$ cat src/rtl/motoro3_pwm_sequencer.sv
// -----------------------------------------------------------------------------
// motoro3_pwm_sequencer
// Period/duty scheduler for the 3-phase motor PWM generator.
//  - Owns the PWM period counter and emits a one-clock strobe (o_periodLast)
//    on the last clock of every period.
//  - Once per period (on the tick, the edge where the counter goes 1->0) it
//    ramps the on-time toward the target and publishes it on o_pwmLenWant,
//    applying min-on masking, period clamp, soft start and emergency brake.
//
// Optional feature macro: M3_PWM_SOFTSTOP_EN
//  defined   : dropping i_enable enters STOP and ramps down by i_rampStep/period
//  undefined : dropping i_enable forces duty 0 and IDLE at the next tick
//
// Ports
//  i_clk         in   1         system clock, posedge
//  nRst          in   1         asynchronous active-low reset
//  i_enable      in   1         run request (level)
//  i_brake       in   1         emergency stop (level, highest priority)
//  i_periodLen   in   PERIOD_W  clocks per PWM period
//  i_dutyTarget  in   DUTY_W    requested on-time
//  i_dutyMin     in   DUTY_W    minimum on-time; smaller duty is output as 0
//  i_rampStep    in   DUTY_W    duty change per period (0 = jump to target)
//  o_periodLast  out  1         strobe on last clock of each period
//  o_pwmLenWant  out  DUTY_W    on-time for the period following the strobe
//  o_state       out  2         0 IDLE, 1 RAMP, 2 HOLD, 3 STOP
//  o_busy        out  1         state != IDLE
// -----------------------------------------------------------------------------
module motoro3_pwm_sequencer #(
  parameter int PERIOD_W   = 16,
  parameter int DUTY_W     = 12,
  parameter int MIN_PERIOD = 2
) (
  input  logic                i_clk,
  input  logic                nRst,
  input  logic                i_enable,
  input  logic                i_brake,
  input  logic [PERIOD_W-1:0] i_periodLen,
  input  logic [DUTY_W-1:0]   i_dutyTarget,
  input  logic [DUTY_W-1:0]   i_dutyMin,
  input  logic [DUTY_W-1:0]   i_rampStep,
  output logic                o_periodLast,
  output logic [DUTY_W-1:0]   o_pwmLenWant,
  output logic [1:0]          o_state,
  output logic                o_busy
);

  typedef enum logic [1:0] {
    S_IDLE = 2'd0,
    S_RAMP = 2'd1,
    S_HOLD = 2'd2,
    S_STOP = 2'd3
  } state_t;

  localparam logic [PERIOD_W-1:0] LP_MIN_PER = PERIOD_W'(MIN_PERIOD);
  localparam logic [PERIOD_W-1:0] LP_ONE     = {{(PERIOD_W-1){1'b0}}, 1'b1};
  localparam logic [DUTY_W-1:0]   LP_DZERO   = {DUTY_W{1'b0}};

  state_t              r_state;
  state_t              w_state_nxt;
  logic [PERIOD_W-1:0] r_perCnt;
  logic [PERIOD_W-1:0] r_perLen;
  logic [DUTY_W-1:0]   r_dutyCur;
  logic [DUTY_W-1:0]   w_duty_nxt;
  logic [DUTY_W-1:0]   w_pwm_nxt;
  logic [PERIOD_W-1:0] w_perLenEff;
  logic [PERIOD_W-1:0] w_perMax;
  logic [DUTY_W-1:0]   w_tgt;
  logic [DUTY_W-1:0]   w_stepTgt;
  logic [DUTY_W-1:0]   w_stepZero;
  logic [DUTY_W-1:0]   w_stepFirst;
  logic                w_reload;
  logic                w_tick;

  // One ramp step from cur toward x; the distance compare guarantees no wrap.
  function automatic logic [DUTY_W-1:0] f_step(
    input logic [DUTY_W-1:0] cur,
    input logic [DUTY_W-1:0] x,
    input logic [DUTY_W-1:0] step
  );
    logic [DUTY_W-1:0] diff;
    diff = (x >= cur) ? (x - cur) : (cur - x);
    if ((step == LP_DZERO) || (diff <= step)) begin
      f_step = x;
    end else if (x > cur) begin
      f_step = cur + step;
    end else begin
      f_step = cur - step;
    end
  endfunction

  assign w_perLenEff = (i_periodLen < LP_MIN_PER) ? LP_MIN_PER : i_periodLen;
  assign w_reload    = (r_perCnt == {PERIOD_W{1'b0}});
  assign w_tick      = (r_perCnt == LP_ONE);
  // Target is clamped against the period currently running, not the live input.
  assign w_perMax    = r_perLen - LP_ONE;
  assign w_tgt       = (PERIOD_W'(i_dutyTarget) <= w_perMax) ? i_dutyTarget
                                                             : DUTY_W'(w_perMax);
  assign w_stepTgt   = f_step(r_dutyCur, w_tgt, i_rampStep);
  assign w_stepZero  = f_step(r_dutyCur, LP_DZERO, i_rampStep);
  assign w_stepFirst = f_step(LP_DZERO, w_tgt, i_rampStep);

  // State register.
  always_ff @(posedge i_clk or negedge nRst) begin
    if (!nRst) begin
      r_state <= S_IDLE;
    end else begin
      r_state <= w_state_nxt;
    end
  end

  // Next state and next duty; brake overrides, otherwise only ticks change anything.
  always_comb begin
    w_state_nxt = r_state;
    w_duty_nxt  = r_dutyCur;
    if (i_brake) begin
      w_state_nxt = S_IDLE;
      w_duty_nxt  = LP_DZERO;
    end else if (w_tick) begin
      case (r_state)
        S_IDLE: begin
          if (i_enable) begin
            w_duty_nxt  = w_stepFirst;
            w_state_nxt = (w_stepFirst == w_tgt) ? S_HOLD : S_RAMP;
          end else begin
            w_duty_nxt  = LP_DZERO;
            w_state_nxt = S_IDLE;
          end
        end
        S_RAMP, S_HOLD: begin
          if (!i_enable) begin
`ifdef M3_PWM_SOFTSTOP_EN
            w_duty_nxt  = w_stepZero;
            w_state_nxt = (w_stepZero == LP_DZERO) ? S_IDLE : S_STOP;
`else
            w_duty_nxt  = LP_DZERO;
            w_state_nxt = S_IDLE;
`endif
          end else begin
            // HOLD with unchanged target steps onto itself and stays in HOLD.
            w_duty_nxt  = w_stepTgt;
            w_state_nxt = (w_stepTgt == w_tgt) ? S_HOLD : S_RAMP;
          end
        end
        S_STOP: begin
`ifdef M3_PWM_SOFTSTOP_EN
          if (i_enable) begin
            w_state_nxt = S_RAMP;
          end else begin
            w_duty_nxt  = w_stepZero;
            w_state_nxt = (w_stepZero == LP_DZERO) ? S_IDLE : S_STOP;
          end
`else
          // Not reachable without soft stop; recover to a safe state.
          w_duty_nxt  = LP_DZERO;
          w_state_nxt = S_IDLE;
`endif
        end
        default: begin
          w_duty_nxt  = LP_DZERO;
          w_state_nxt = S_IDLE;
        end
      endcase
    end else begin
      w_state_nxt = r_state;
      w_duty_nxt  = r_dutyCur;
    end
  end

  assign w_pwm_nxt = (w_duty_nxt < i_dutyMin) ? LP_DZERO : w_duty_nxt;

  // Period counter, strobe and duty registers.
  always_ff @(posedge i_clk or negedge nRst) begin
    if (!nRst) begin
      r_perCnt     <= {PERIOD_W{1'b0}};
      r_perLen     <= LP_MIN_PER;
      r_dutyCur    <= LP_DZERO;
      o_periodLast <= 1'b0;
      o_pwmLenWant <= LP_DZERO;
      o_busy       <= 1'b0;
    end else begin
      if (i_brake || w_reload) begin
        r_perCnt <= w_perLenEff - LP_ONE;
        r_perLen <= w_perLenEff;
      end else begin
        r_perCnt <= r_perCnt - LP_ONE;
        r_perLen <= r_perLen;
      end
      o_periodLast <= w_tick && !i_brake;
      r_dutyCur    <= w_duty_nxt;
      if (i_brake || w_tick) begin
        o_pwmLenWant <= w_pwm_nxt;
      end else begin
        o_pwmLenWant <= o_pwmLenWant;
      end
      o_busy <= (w_state_nxt != S_IDLE);
    end
  end

  assign o_state = r_state;

endmodule
$ cat config.mk
export PLATFORM = asap7
export DESIGN_NAME = motoro3_pwm_sequencer
export DESIGN_NICKNAME = d
export VERILOG_FILES = /design/src/rtl/motoro3_pwm_sequencer.sv
export SDC_FILE = /design/constraint.sdc
export NUM_CORES = 1
export LEC_CHECK = 0
export ABC_AREA = 1
export BUFFER_PORTS_ARGS = -buffer_cell BUFx4_ASAP7_75t_R
export CORE_ASPECT_RATIO = 1.1
export CORE_MARGIN = 1
export CORE_UTILIZATION = 38
export CORNER = TC
export DETAILED_ROUTE_END_ITERATION = 10
export GPL_TIMING_DRIVEN = 0
export HOLD_SLACK_MARGIN = 5.0
export PLACE_DENSITY = 0.58
export SLEW_MARGIN = 15
export SYNTH_ARGS = -nofsm -noshare
export SYNTH_HDL_FRONTEND = slang
export SYNTH_SLANG_ARGS = --single-unit
$ cat constraint.sdc
# times in ps, capacitances in fF
create_clock -name i_clk -period 1570 [get_ports i_clk]
set_input_delay 314 -clock i_clk [delete_from_list [all_inputs] [get_ports i_clk]]
set_output_delay 314 -clock i_clk [all_outputs]
set_load 2 [all_outputs]
==> results of run 1 <==
==> report_power, final <==
part | internal (uW) | switching [uW]
clock | 30.5 | 17.8
combinational | 46.5 | 87.0
sequential | 33.7 | 2.59
==> stage by stage <==
stage	area (um^2)	util, %	hold WS, ps
global placement	178	41.7	72.3
global route	181	42.3	74.5
floorplan	168	-	69.3
detailed placement	178	41.7	72.0
CTS	181	42.3	72.4
finish	181	42.3	72.1
==> worst paths after layout <==
check                           startpoint               to  slack (ps)
hold reg to reg            o_pwmLenWant[9]  o_pwmLenWant[9]          72
setup reg to reg               r_perLen[4]  o_pwmLenWant[7]         334
min in group asynchronous             nRst  o_pwmLenWant[3]         283
max in group asynchronous             nRst      r_perLen[1]        1205
hold / removal             o_pwmLenWant[9]  o_pwmLenWant[9]          72
setup / recovery           i_dutyTarget[7]  o_pwmLenWant[7]         249
==> flip-flops by register name (all words and copies together), names as in the netlist <==
| signal | count |
|---|---|
| r_perLen | 16 |
| o_periodLast | 1 |
| o_busy | 1 |
| r_perCnt | 16 |
| o_pwmLenWant | 12 |
| r_dutyCur | 12 |
| o_state | 2 |
==> kinds of logic after synthesis <==
logic type | count (synthesis) | synth area share, %
AO/OA/AOI/OAI | 499 | 34.1
XOR/XNOR | 50 | 4.87
adder cells (fa/ha/maj) | 6 | 0.565
buffers and inverters | 281 | 9.09
flip-flops | 60 | 13.8
other | 1 | 0.0265
AND/OR/NAND/NOR | 619 | 37.6
==> layout by cell type (no fill, tap or decap), types with 4 or more instances in the layout <==
cell type | synthesis | final
BUFx4 | 1 | 60
NAND3x1 | 58 | 58
XNOR2x2 | 5 | 5
OR4x1 | 4 | 4
AOI21x1 | 185 | 185
OA21x2 | 31 | 31
NOR2x1 | 182 | 182
MAJx2 | 4 | 4
XOR2x2 | 43 | 43
BUFx2 | 36 | 36
NOR3x1 | 15 | 15
AND3x1 | 30 | 30
DFFASRHQNx1 | 60 | 60
NOR2x2 | 14 | 14
AND2x2 | 36 | 36
AO21x1 | 74 | 74
AO221x1 | 4 | 4
OR3x1 | 11 | 11
AOI22x1 | 12 | 12
TIEHIx1 | 1 | 60
BUFx8 | 0 | 9
NAND2x2 | 19 | 19
BUFx6f | 6 | 6
NAND2x1 | 229 | 229
OR2x2 | 8 | 8
INVx1 | 229 | 229
OAI21x1 | 181 | 181
AND4x1 | 6 | 6
BUFx10 | 0 | 4
==> per-layer routing <==
metal,vias to the layer above,part of all wire [%]
M1,5149,-
M2,7302,38
M3,587,53
M4,69,7.2
M5,4,2.1
M6,2,0
M7,-,0
==> worst min-delay path, stage by stage, from the launching register on <==
cell,delay [ps]
DFFASRHQNx1,52
INVx1,11
NAND2x1,13
OAI21x1,9
==> layout make-up <==
type                       count  area, um^2
clock inverter                 2       0.146
tap                          160        4.67
fill                        2331         247
tie                           60        2.62
inverter                     229        10.0
sequential                    60        22.7
buffer                        52        5.00
multi-input combinational   1174         127
clock buffer                  13        2.39
timing repair buffer          59        6.02
==> metrics.md, run 1 <==
| Metric | Value |
|---|---|
| Syn Inst Count | 1516 |
| Synth Register Bits | 60 |
| Largest net degree at the start of global routing | 61 |
| Seq/Total Area, Yosys | 13.8% |
| Post-DR vias/cell | 7.25 |
| First-pass GRT wire length | 6660 um |
| Fin. max-slew vios | 0 |
| Max cap viols | 0 |
| Slew @ Worst Pin | 173 ps |
| Remaining Overflow, GRT | 0 |
| Top Usage Layer GRT | M2 |
| Area share of the largest cell type after synthesis | 13.8% |
| # DRC | 0 |
| Non-Filler Instances | 1809 |
| CTS Buf Count | 9 |
| Detailed-routed wire length on M3 | 2280 um |
| DP Wirelength | 3780 um |
| Setup Buffers After CTS | 0 |
| Run status | complete, no violations |
| DR vias | 13100 |
| Die Wd | 21.9 um |
| GR Util M3 | 22.6% |
| DRT Wirelength | 4350 um |
| Critical Path End Type | flip-flop |
| Largest area contributor in the netlist | DFFASRHQNx1 |
| Share of layout cells above drive strength 1 | 17.8% |
| Clock sinks | 60 |
| H-tree depth reported by CTS | 3 |
| Tot Pwr | 218 uW |
| I/O Buffers | 59 |
| FP Rows | 80 |
| Clock transition at the registers of the reported paths | 14 ps |
| VDD IR max | 445 uV |
| Core ar. | 428 um^2 |
| Cell variety after synth | 42 |
| Ys flop type | DFFASRHQNx1 |
| Drt first pass iters | 4 |
| Avg Cell Area, Syn | 0.109 um^2 |
| Worst-Skew Late Latency | 54 ps |
| Tot GR Track Use | 10.2% |
| Worst slew margin | 46.1% |
| Skew final | 3.26 ps |
| DIE AREA | 522 um^2 |
| CP Data Required Time | 1602 ps |
| Fraction of registers with async set/reset | 100% |
| Post-route clock period utilization | 84.1% |
| Worst setup margin | 249 ps |
| Setup TNS | 0 ps |
| Hold-fix buffers, CTS | 0 |
| Worst reg2reg path depth | 42 |
| Top post-synthesis cells by area | DFFASRHQNx1 14%, AOI21x1 13%, OAI21x1 13% |
| Unrepaired setup endpoints after global routing | false |
| Crit Path Category | in -> reg |
| TritonCTS clock tree | built |
| Pre-CTS WS | 194 ps |
| Slowest CP cell | OAI21x1 |
| Buffers and inverters on the worst path | 11 |
| Number of global-route vias before repair | 12100 |
| Bufs on Longest Clock Path | 2 |
| WL M4 | 311 um |
| Critical Path Most Common Cell | OAI21x1 |
| Post-Syn Area | 165 um^2 |
| CP arrival | 1353 ps |
| Total stage count of the critical path | 41 |
| Routed length on M2 | 1660 um |
| 1st-iter DRT viols | 159 |
| Crit path time final | 1321 ps |
| Antenna viol nets, final | 0 |
| Final Hold Viols | 0 |
| Post-cts sizing count | 0 |
| Synth warnings | 1 |
| Die H | 23.9 um |
| Post-placement cell count | 1794 |
| M2 usage in global routing | 23.2% |
| Area grow syn2layout | 9.57% |
| Diodes inserted | 0 |
| Worst min-delay path category | reg -> reg |
| Root Buffer | BUFx8 |
| Synth top cells by count | 229 x INVx1, 229 x NAND2x1, 185 x AOI21x1, 182 x NOR2x1, 181 x OAI21x1 |
| Worst path max stage delay | 75 ps |
| Crit path max fanout | 10 |
| IO Pins | 72 |
| Top delay family on crit path | compound AO/OA/AOI/OAI gates |
| Final net count | 1703 |
| Crit start category | input pin |
| PD cells | 1210 nW/um^2 |
| RePlAce Congestion | 0.648 |
| M4 Track Usage GR | 1.60% |
| FMAX | 0.757 GHz |
| Lkg Pwr | 0.135 uW |
| Worst Hold Depth | 3 |
| Setup-failing EPs final | 0 |
| Routed len/inst | 2.40 um |
| Initial Util | 38.6% |
(Power assumes the default switching activity.)
==> run 2, diff against run 1 <==
Settings changed: ABC_AREA 1 to 0, PLACE_DENSITY 0.58 to 0.6.
Clock period 1570 ps to 1206 ps, I/O delays scaled along.
==> metrics.md, run 2 <==
| Metric | Value |
|---|---|
| Crit start category | input pin |
| Max cap viols | 0 (unchanged) |
| Skew final | 3.39 ps (+0.132 ps) |
| H-tree depth reported by CTS | 3 (unchanged) |
| Seq/Total Area, Yosys | 14.3% (+0.57 points) |
| Drt first pass iters | 5 (+1) |
| DR vias | 14000 (+7.0%) |
| Critical Path Most Common Cell | OA211x2 |
| DP Wirelength | 3790 um (+0.29%) |
| Post-Syn Area | 159 um^2 (-4.0%) |
| Synth Register Bits | 60 (unchanged) |
| Fin. max-slew vios | 0 (unchanged) |
| FMAX | 0.838 GHz |
| Post-placement cell count | 1616 (-9.9%) |
| TritonCTS clock tree | built |
| Fraction of registers with async set/reset | 100% (unchanged) |
| Final Hold Viols | 0 (unchanged) |
| Share of layout cells above drive strength 1 | 44.4% (+27 points) |
| First-pass GRT wire length | 6970 um (+4.7%) |
| Storage cell area | 22.7 um^2 (unchanged) |
| Bufs on Longest Clock Path | 2 (unchanged) |
| Slew @ Worst Pin | 168 ps (-4.40 ps) |
| Ys flop type | DFFASRHQNx1 |
| Hold-fix buffers, CTS | 0 (unchanged) |
| Most frequent cells in the layout | 98 x AO21x1, 97 x AND2x2, 95 x NAND2x1 |
| Crit path max fanout | 10 (unchanged) |
| Antenna viol nets, final | 0 (unchanged) |
| Critical Path End Type | flip-flop |
| DRT Wirelength | 4770 um (+9.7%) |
| Core ar. | 415 um^2 (-3.1%) |
| Hold WS | 68.4 ps (-3.71 ps) |
| Number of global-route vias before repair | 12000 (-0.71%) |
| VDD IR max | 536 uV (+21%) |
| PD cells | 1430 nW/um^2 (+19%) |
| Worst min-delay path category | reg -> reg |
| Clock transition at the registers of the reported paths | 15 ps (+2 ps) |
| Final net count | 1571 (-7.8%) |
| CTS Buf Count | 9 (unchanged) |
| Remaining Overflow, GRT | 0 (unchanged) |
| Die H | 23.4 um (-1.9%) |
| Crit path time final | 1194 ps |
| Largest registers | r_perCnt: 16 flops, r_perLen: 16 flops |
| Largest net degree at the start of global routing | 61 (unchanged) |
| Area post-placement | 172 um^2 (-3.5%) |
| Complex-gate fraction of the synthesized area | 31.0% (-3.1 points) |
| Simple-gate area share of the yosys netlist | 32.7% (-4.9 points) |
| Diodes inserted | 0 (unchanged) |
| 1st-iter DRT viols | 300 (+89%) |
| Cell variety after synth | 55 (+31%) |
| Avg Cell Area, Syn | 0.118 um^2 (+8.4%) |
| CP arrival | 1228 ps (-125 ps) |
| Worst slew margin | 47.4% (+1.4 points) |
| Top post-synthesis cells by area | DFFASRHQNx1 14%, XNOR2x2 9.3%, AND2x2 5.5% |
| Crit Path Category | in -> reg |
| Number of fill cells in the layout | 2137 (-8.3%) |
| Synth warnings | 1 (unchanged) |
| Pre-CTS WS | -128 ps (-321 ps) |
| Root Buffer | BUFx8 |
| Worst-Skew Late Latency | 55 ps (about the same) |
| FP Rows | 79 (-1.3%) |
| Synth top cells by count | 100 x AND2x2, 100 x AO21x1, 98 x NAND2x1, 92 x XNOR2x2, 87 x INVx1 |
| Run status | complete, no violations |
| Area grow syn2layout | 13.2% |
| Post-DR vias/cell | 8.37 (+16%) |
| Routed len/inst | 2.84 um (+18%) |
| Setup-failing EPs final | 0 (unchanged) |
| Worst setup margin | 12.4 ps (-237 ps) |
| Lkg Pwr | 0.157 uW (+17%) |
| I/O Buffers | 56 (-5.1%) |
| Largest area contributor in the netlist | DFFASRHQNx1 |
| Post-route clock period utilization | 99.0% |
| Slowest CP cell | OR4x1 |
| Largest family of logic cells by synthesized area | simple AND/OR/NAND/NOR gates |
| Area share of the largest cell type after synthesis | 14.3% (+0.57 points) |
| Post-synthesis adder-cell area fraction | 3.24% (+2.7 points) |
| Initial Util | 38.2% (-0.35 points) |
| Clock sinks | 60 (unchanged) |
| Design area | 180 um^2 (-0.81%) |
| Die Wd | 21.5 um (-1.8%) |
| IO Pins | 72 (unchanged) |
| Non-Filler Instances | 1676 (-7.4%) |
| Post-synthesis xor/xnor area fraction | 10.8% (+6.0 points) |
| # DRC | 0 (unchanged) |
| Tot GR Track Use | 11.0% (+0.82 points) |
| Commonest non-fill, non-tap cell in the layout | AO21x1 |
| CP Data Required Time | 1241 ps (-362 ps) |
| Tot Pwr | 257 uW (+18%) |
| Worst path max stage delay | 48 ps (-27 ps) |
| RePlAce Congestion | 0.628 (-3.1%) |
| Syn Inst Count | 1343 (-11%) |
| Area of the multi-input gates | 124 um^2 (-2.5%) |
| DIE AREA | 503 um^2 (-3.7%) |
[run 2: cell types whose count changed in the layout (fill, tap and decap cells not counted), moves of 61 or more]
cell | previous run | this run
XNOR2x2 | 5 | 92
OAI21x1 | 181 | 35
INVx1 | 229 | 85
AOI21x1 | 185 | 41
AND2x2 | 36 | 97
NOR2x1 | 182 | 55
NAND2x1 | 229 | 95
[run 2: area by class of cell]
| class | instances | share of cell area, % |
|---|---|---|
| plain buffers | 94 | 5.13 |
| clock buffers | 11 | 1.02 |
| clock inverters | 5 | 0.244 |
| inverters | 87 | 2.14 |
| multi-input cells | 1098 | 69.2 |
| flip-flops and latches | 60 | 12.7 |
| well taps | 158 | 2.57 |
| tie cells | 60 | 1.46 |
| repair buffers | 103 | 5.58 |
[run 2: critical path, delay by kind of cell]
kind | cells | cell delay (ps)
xor gates and xnor gates | 1 | 39
AOI/OAI and AO/OA | 12 | 397
and+or+nand+nor | 10 | 340
adders and majority gates | 2 | 69
buffers and inverters | 5 | 125
[run 2: path summary, 6_finish.rpt]
kind	startpoint	end	slack, ps	cells past startpoint
worst min-delay path	o_state[1]	o_state[1]	68	1
worst max-delay path	i_dutyTarget[1]	o_pwmLenWant[11]	12	30
worst max register to register	r_perLen[4]	o_busy	77	33
worst min register to register	o_state[1]	o_state[1]	68	1
min in group asynchronous	nRst	o_pwmLenWant[4]	213	1
max in group asynchronous	nRst	r_perLen[1]	918	1
[run 2: cells by family after synthesis]
kind of cell               Yosys count
and+or+nand+nor                    553
buffers and inverters              184
AOI/OAI and AO/OA                  400
xor gates and xnor gates           107
other                                1
DFF                                 60
adders and majority gates           38
[run 2: per-layer routing]
| metal | GRT usage [%] | routed length, um | vias up |
|---|---|---|---|
| M5 | 2.22 | 123 | 0 |
| M7 | 0 | 0 | - |
| M4 | 1.97 | 439 | 110 |
| M3 | 23.5 | 2460 | 968 |
| M6 | 0 | 0 | 0 |
| M2 | 25.6 | 1750 | 7792 |
| M1 | - | - | 5164 |
[run 2: timing repair]
action / in CTS / in global routing
gates resized for setup: 20 / 20
pin swaps: 34 / 44
setup endpoints to repair: 15 / 13
cloned: 0 / 4
setup buffers: 25 / 18
[run 2: stage by stage]
stage	TNS [ps]	util (%)
after CTS	0	42.8
after global routing	-0.441	43.3
final	0	43.3
after floorplan	-320	-
after global placement	-1699	41.5
after detailed placement	-1665	41.5
[run 2: power by group]
part	switching [uW]	internal (uW)
clock network	25.2	30.8
logic	78.8	74.8
registers	3.61	43.6
total	108	149
==> run 3, diff against run 2 <==
Clock period 1206 ps to 1061 ps, I/O delays scaled along.
==> metrics.md, run 3 (synthesis results as in run 2) <==
| Metric | Value |
|---|---|
| RePlAce Congestion | 0.628 (about the same) |
| IO Pins | 72 (unchanged) |
| Root Buffer | BUFx8 |
| Number of global-route vias before repair | 12200 (+1.9%) |
| Tot GR Track Use | 11.1% (+0.086 points) |
| Storage cell area | 22.7 um^2 (unchanged) |
| Slowest CP cell | AOI211x1 |
| Final net count | 1582 (+0.70%) |
| VDD IR max | 685 uV (+28%) |
| Largest registers | r_perCnt: 16 flops, r_perLen: 16 flops |
| Lkg Pwr | 0.162 uW (+2.9%) |
| CTS Buf Count | 9 (unchanged) |
| Detailed-routed wire length on M3 | 2430 um (-1.3%) |
| Clock sinks | 60 (unchanged) |
| WL M4 | 458 um (+4.3%) |
| Number of fill cells in the layout | 2190 (+2.5%) |
| First-pass GRT wire length | 7000 um (+0.50%) |
| Initial Util | 38.2% (unchanged) |
| Crit Path Category | in -> reg |
| Bufs on Longest Clock Path | 2 (unchanged) |
| Worst setup margin | -100 ps (-113 ps) |
| Share of layout cells above drive strength 1 | 45.0% (+0.59 points) |
| M4 Track Usage GR | 2.34% (+0.37 points) |
| Area of the multi-input gates | 124 um^2 (+0.13%) |
| 1st-iter DRT viols | 315 (+5.0%) |
| Top Usage Layer GRT | M2 |
| Core ar. | 415 um^2 (unchanged) |
| Critical Path End Type | flip-flop |
| Slew @ Worst Pin | 175 ps (+7.00 ps) |
| Final Hold Viols | 0 (unchanged) |
| CP Data Required Time | 1096 ps (-145 ps) |
| Most frequent cells in the layout | 96 x AND2x2, 96 x AO21x1, 94 x NAND2x1 |
| Max cap viols | 0 (unchanged) |
| Drt first pass iters | 4 (-1) |
| FP Rows | 79 (unchanged) |
| Post-DR vias/cell | 8.42 (+0.56%) |
| Tot Pwr | 296 uW (+15%) |
| Diodes inserted | 0 (unchanged) |
| DR vias | 14200 (+1.1%) |
| Worst-Skew Late Latency | 54 ps (about the same) |
| Unrepaired setup endpoints after global routing | true |
| Run status | finished, violations left |
| DIE AREA | 503 um^2 (unchanged) |
| Fin. max-slew vios | 0 (unchanged) |
| # DRC | 0 (unchanged) |
| Routed len/inst | 2.85 um (about the same) |
| Setup-failing EPs final | 15 (+15) |
| TritonCTS clock tree | built |
| Crit path max fanout | 7 (-3) |
| FMAX | 0.861 GHz |
| Remaining Overflow, GRT | 0 (unchanged) |
| Hold-fix buffers, CTS | 0 (unchanged) |
| H-tree depth reported by CTS | 3 (unchanged) |
| Post-placement cell count | 1616 (unchanged) |
| Failing checks | setup timing |
| PD cells | 1630 nW/um^2 (+14%) |
| DRT Wirelength | 4790 um (+0.55%) |
| CP arrival | 1196 ps (-32 ps) |
| Largest net degree at the start of global routing | 61 (unchanged) |
| Post-route clock period utilization | 109% |
| Antenna viol nets, final | 0 (unchanged) |
| Skew final | 3.25 ps (-0.143 ps) |
| Worst slew margin | 45.2% (-2.2 points) |
| Die H | 23.4 um (unchanged) |
| Crit start category | input pin |
| Worst path max stage delay | 52 ps (+4 ps) |
| Crit path time final | 1161 ps |
| Clock transition at the registers of the reported paths | 14 ps (about the same) |
| Routed length on M2 | 1760 um (+0.97%) |
| DP Wirelength | 3780 um (-0.48%) |
| Non-Filler Instances | 1685 (+0.54%) |
| Die Wd | 21.5 um (unchanged) |
| Area grow syn2layout | 14.4% |
| Worst min-delay path category | reg -> reg |
| I/O Buffers | 56 (unchanged) |
| M2 usage in global routing | 25.4% (-0.18 points) |
| GR Util M3 | 23.4% (-0.12 points) |
[run 3: cell types whose count changed in the layout (fill, tap and decap cells not counted), moves of 2 or more]
cell	before	now
BUFx2	58	56
INVx4	3	1
AO21x1	98	96
AO21x2	3	5
BUFx3	55	59
BUFx6f	15	22
AO22x1	12	9
AO22x2	2	5
BUFx12f	5	7
[run 3: critical path, delay by kind of cell]
kind,cells,cell delay (ps)
compound gates,12,389
xor+xnor,1,36
fa+ha+maj,2,57
buf+inv,6,124
simple gates,10,363
[run 3: repair_timing]
action / CTS / global route
setup buffers: 39 / 16
cloned: 2 / 0
gates resized for setup: 32 / 24
endpoints found under the setup margin: 19 / 15
pin swaps: 67 / 43
[run 3: layout make-up]
type	instances	area share, %
flip-flops and latches	60	12.5
tie cells	60	1.45
clock inverters	1	0.0402
multi-input cells	1098	68.5
well taps	158	2.54
plain buffers	95	5.44
inverters	87	2.13
repair buffers	113	6.11
clock buffers	13	1.21
[run 3: path summary, 6_finish.rpt]
check / startpoint / endpoint / slack (ps) / depth (start not counted)
worst max-delay path: i_dutyTarget[3] / o_pwmLenWant[5] / -100 / 31
worst min-delay path: o_state[1] / o_state[1] / 68 / 1
worst max register to register: r_perLen[3] / o_pwmLenWant[5] / -64 / 30
worst min register to register: o_state[1] / o_state[1] / 68 / 1
max in group asynchronous: nRst / r_perLen[1] / 794 / 1
min in group asynchronous: nRst / o_periodLast / 183 / 1
[run 3: power breakdown]
part	switching (uW)	internal (uW)	leakage, uW
combinational	90.1	86.4	0.149
clock	25.2	40.1	0.00308
sequential	4.14	49.7	0.00950
total	119	176	0.162
[run 3: routing by layer]
metal  vias up  share of wire, %
M4         109               9.6
M7           -                 0
M6           0                 0
M5           0               3.0
M2        7933                37
M3         963                51
M1        5183                 -
[run 3: through the flow]
step           setup slack, ps  instance area, um^2  util (%)  setup TNS (ps)  hold WS, ps
6_report                  -100                  181      43.8           -1392         68.3
5_1_grt                   -113                  181      43.8           -1583         71.6
4_1_cts                   -103                  179      43.2           -1417         68.8
3_5_place_dp              -246                  172      41.5           -3979         69.4
3_3_place_gp              -246                  172      41.5           -3956         70.5
2_1_floorplan             -147                  162         -           -2049         64.8
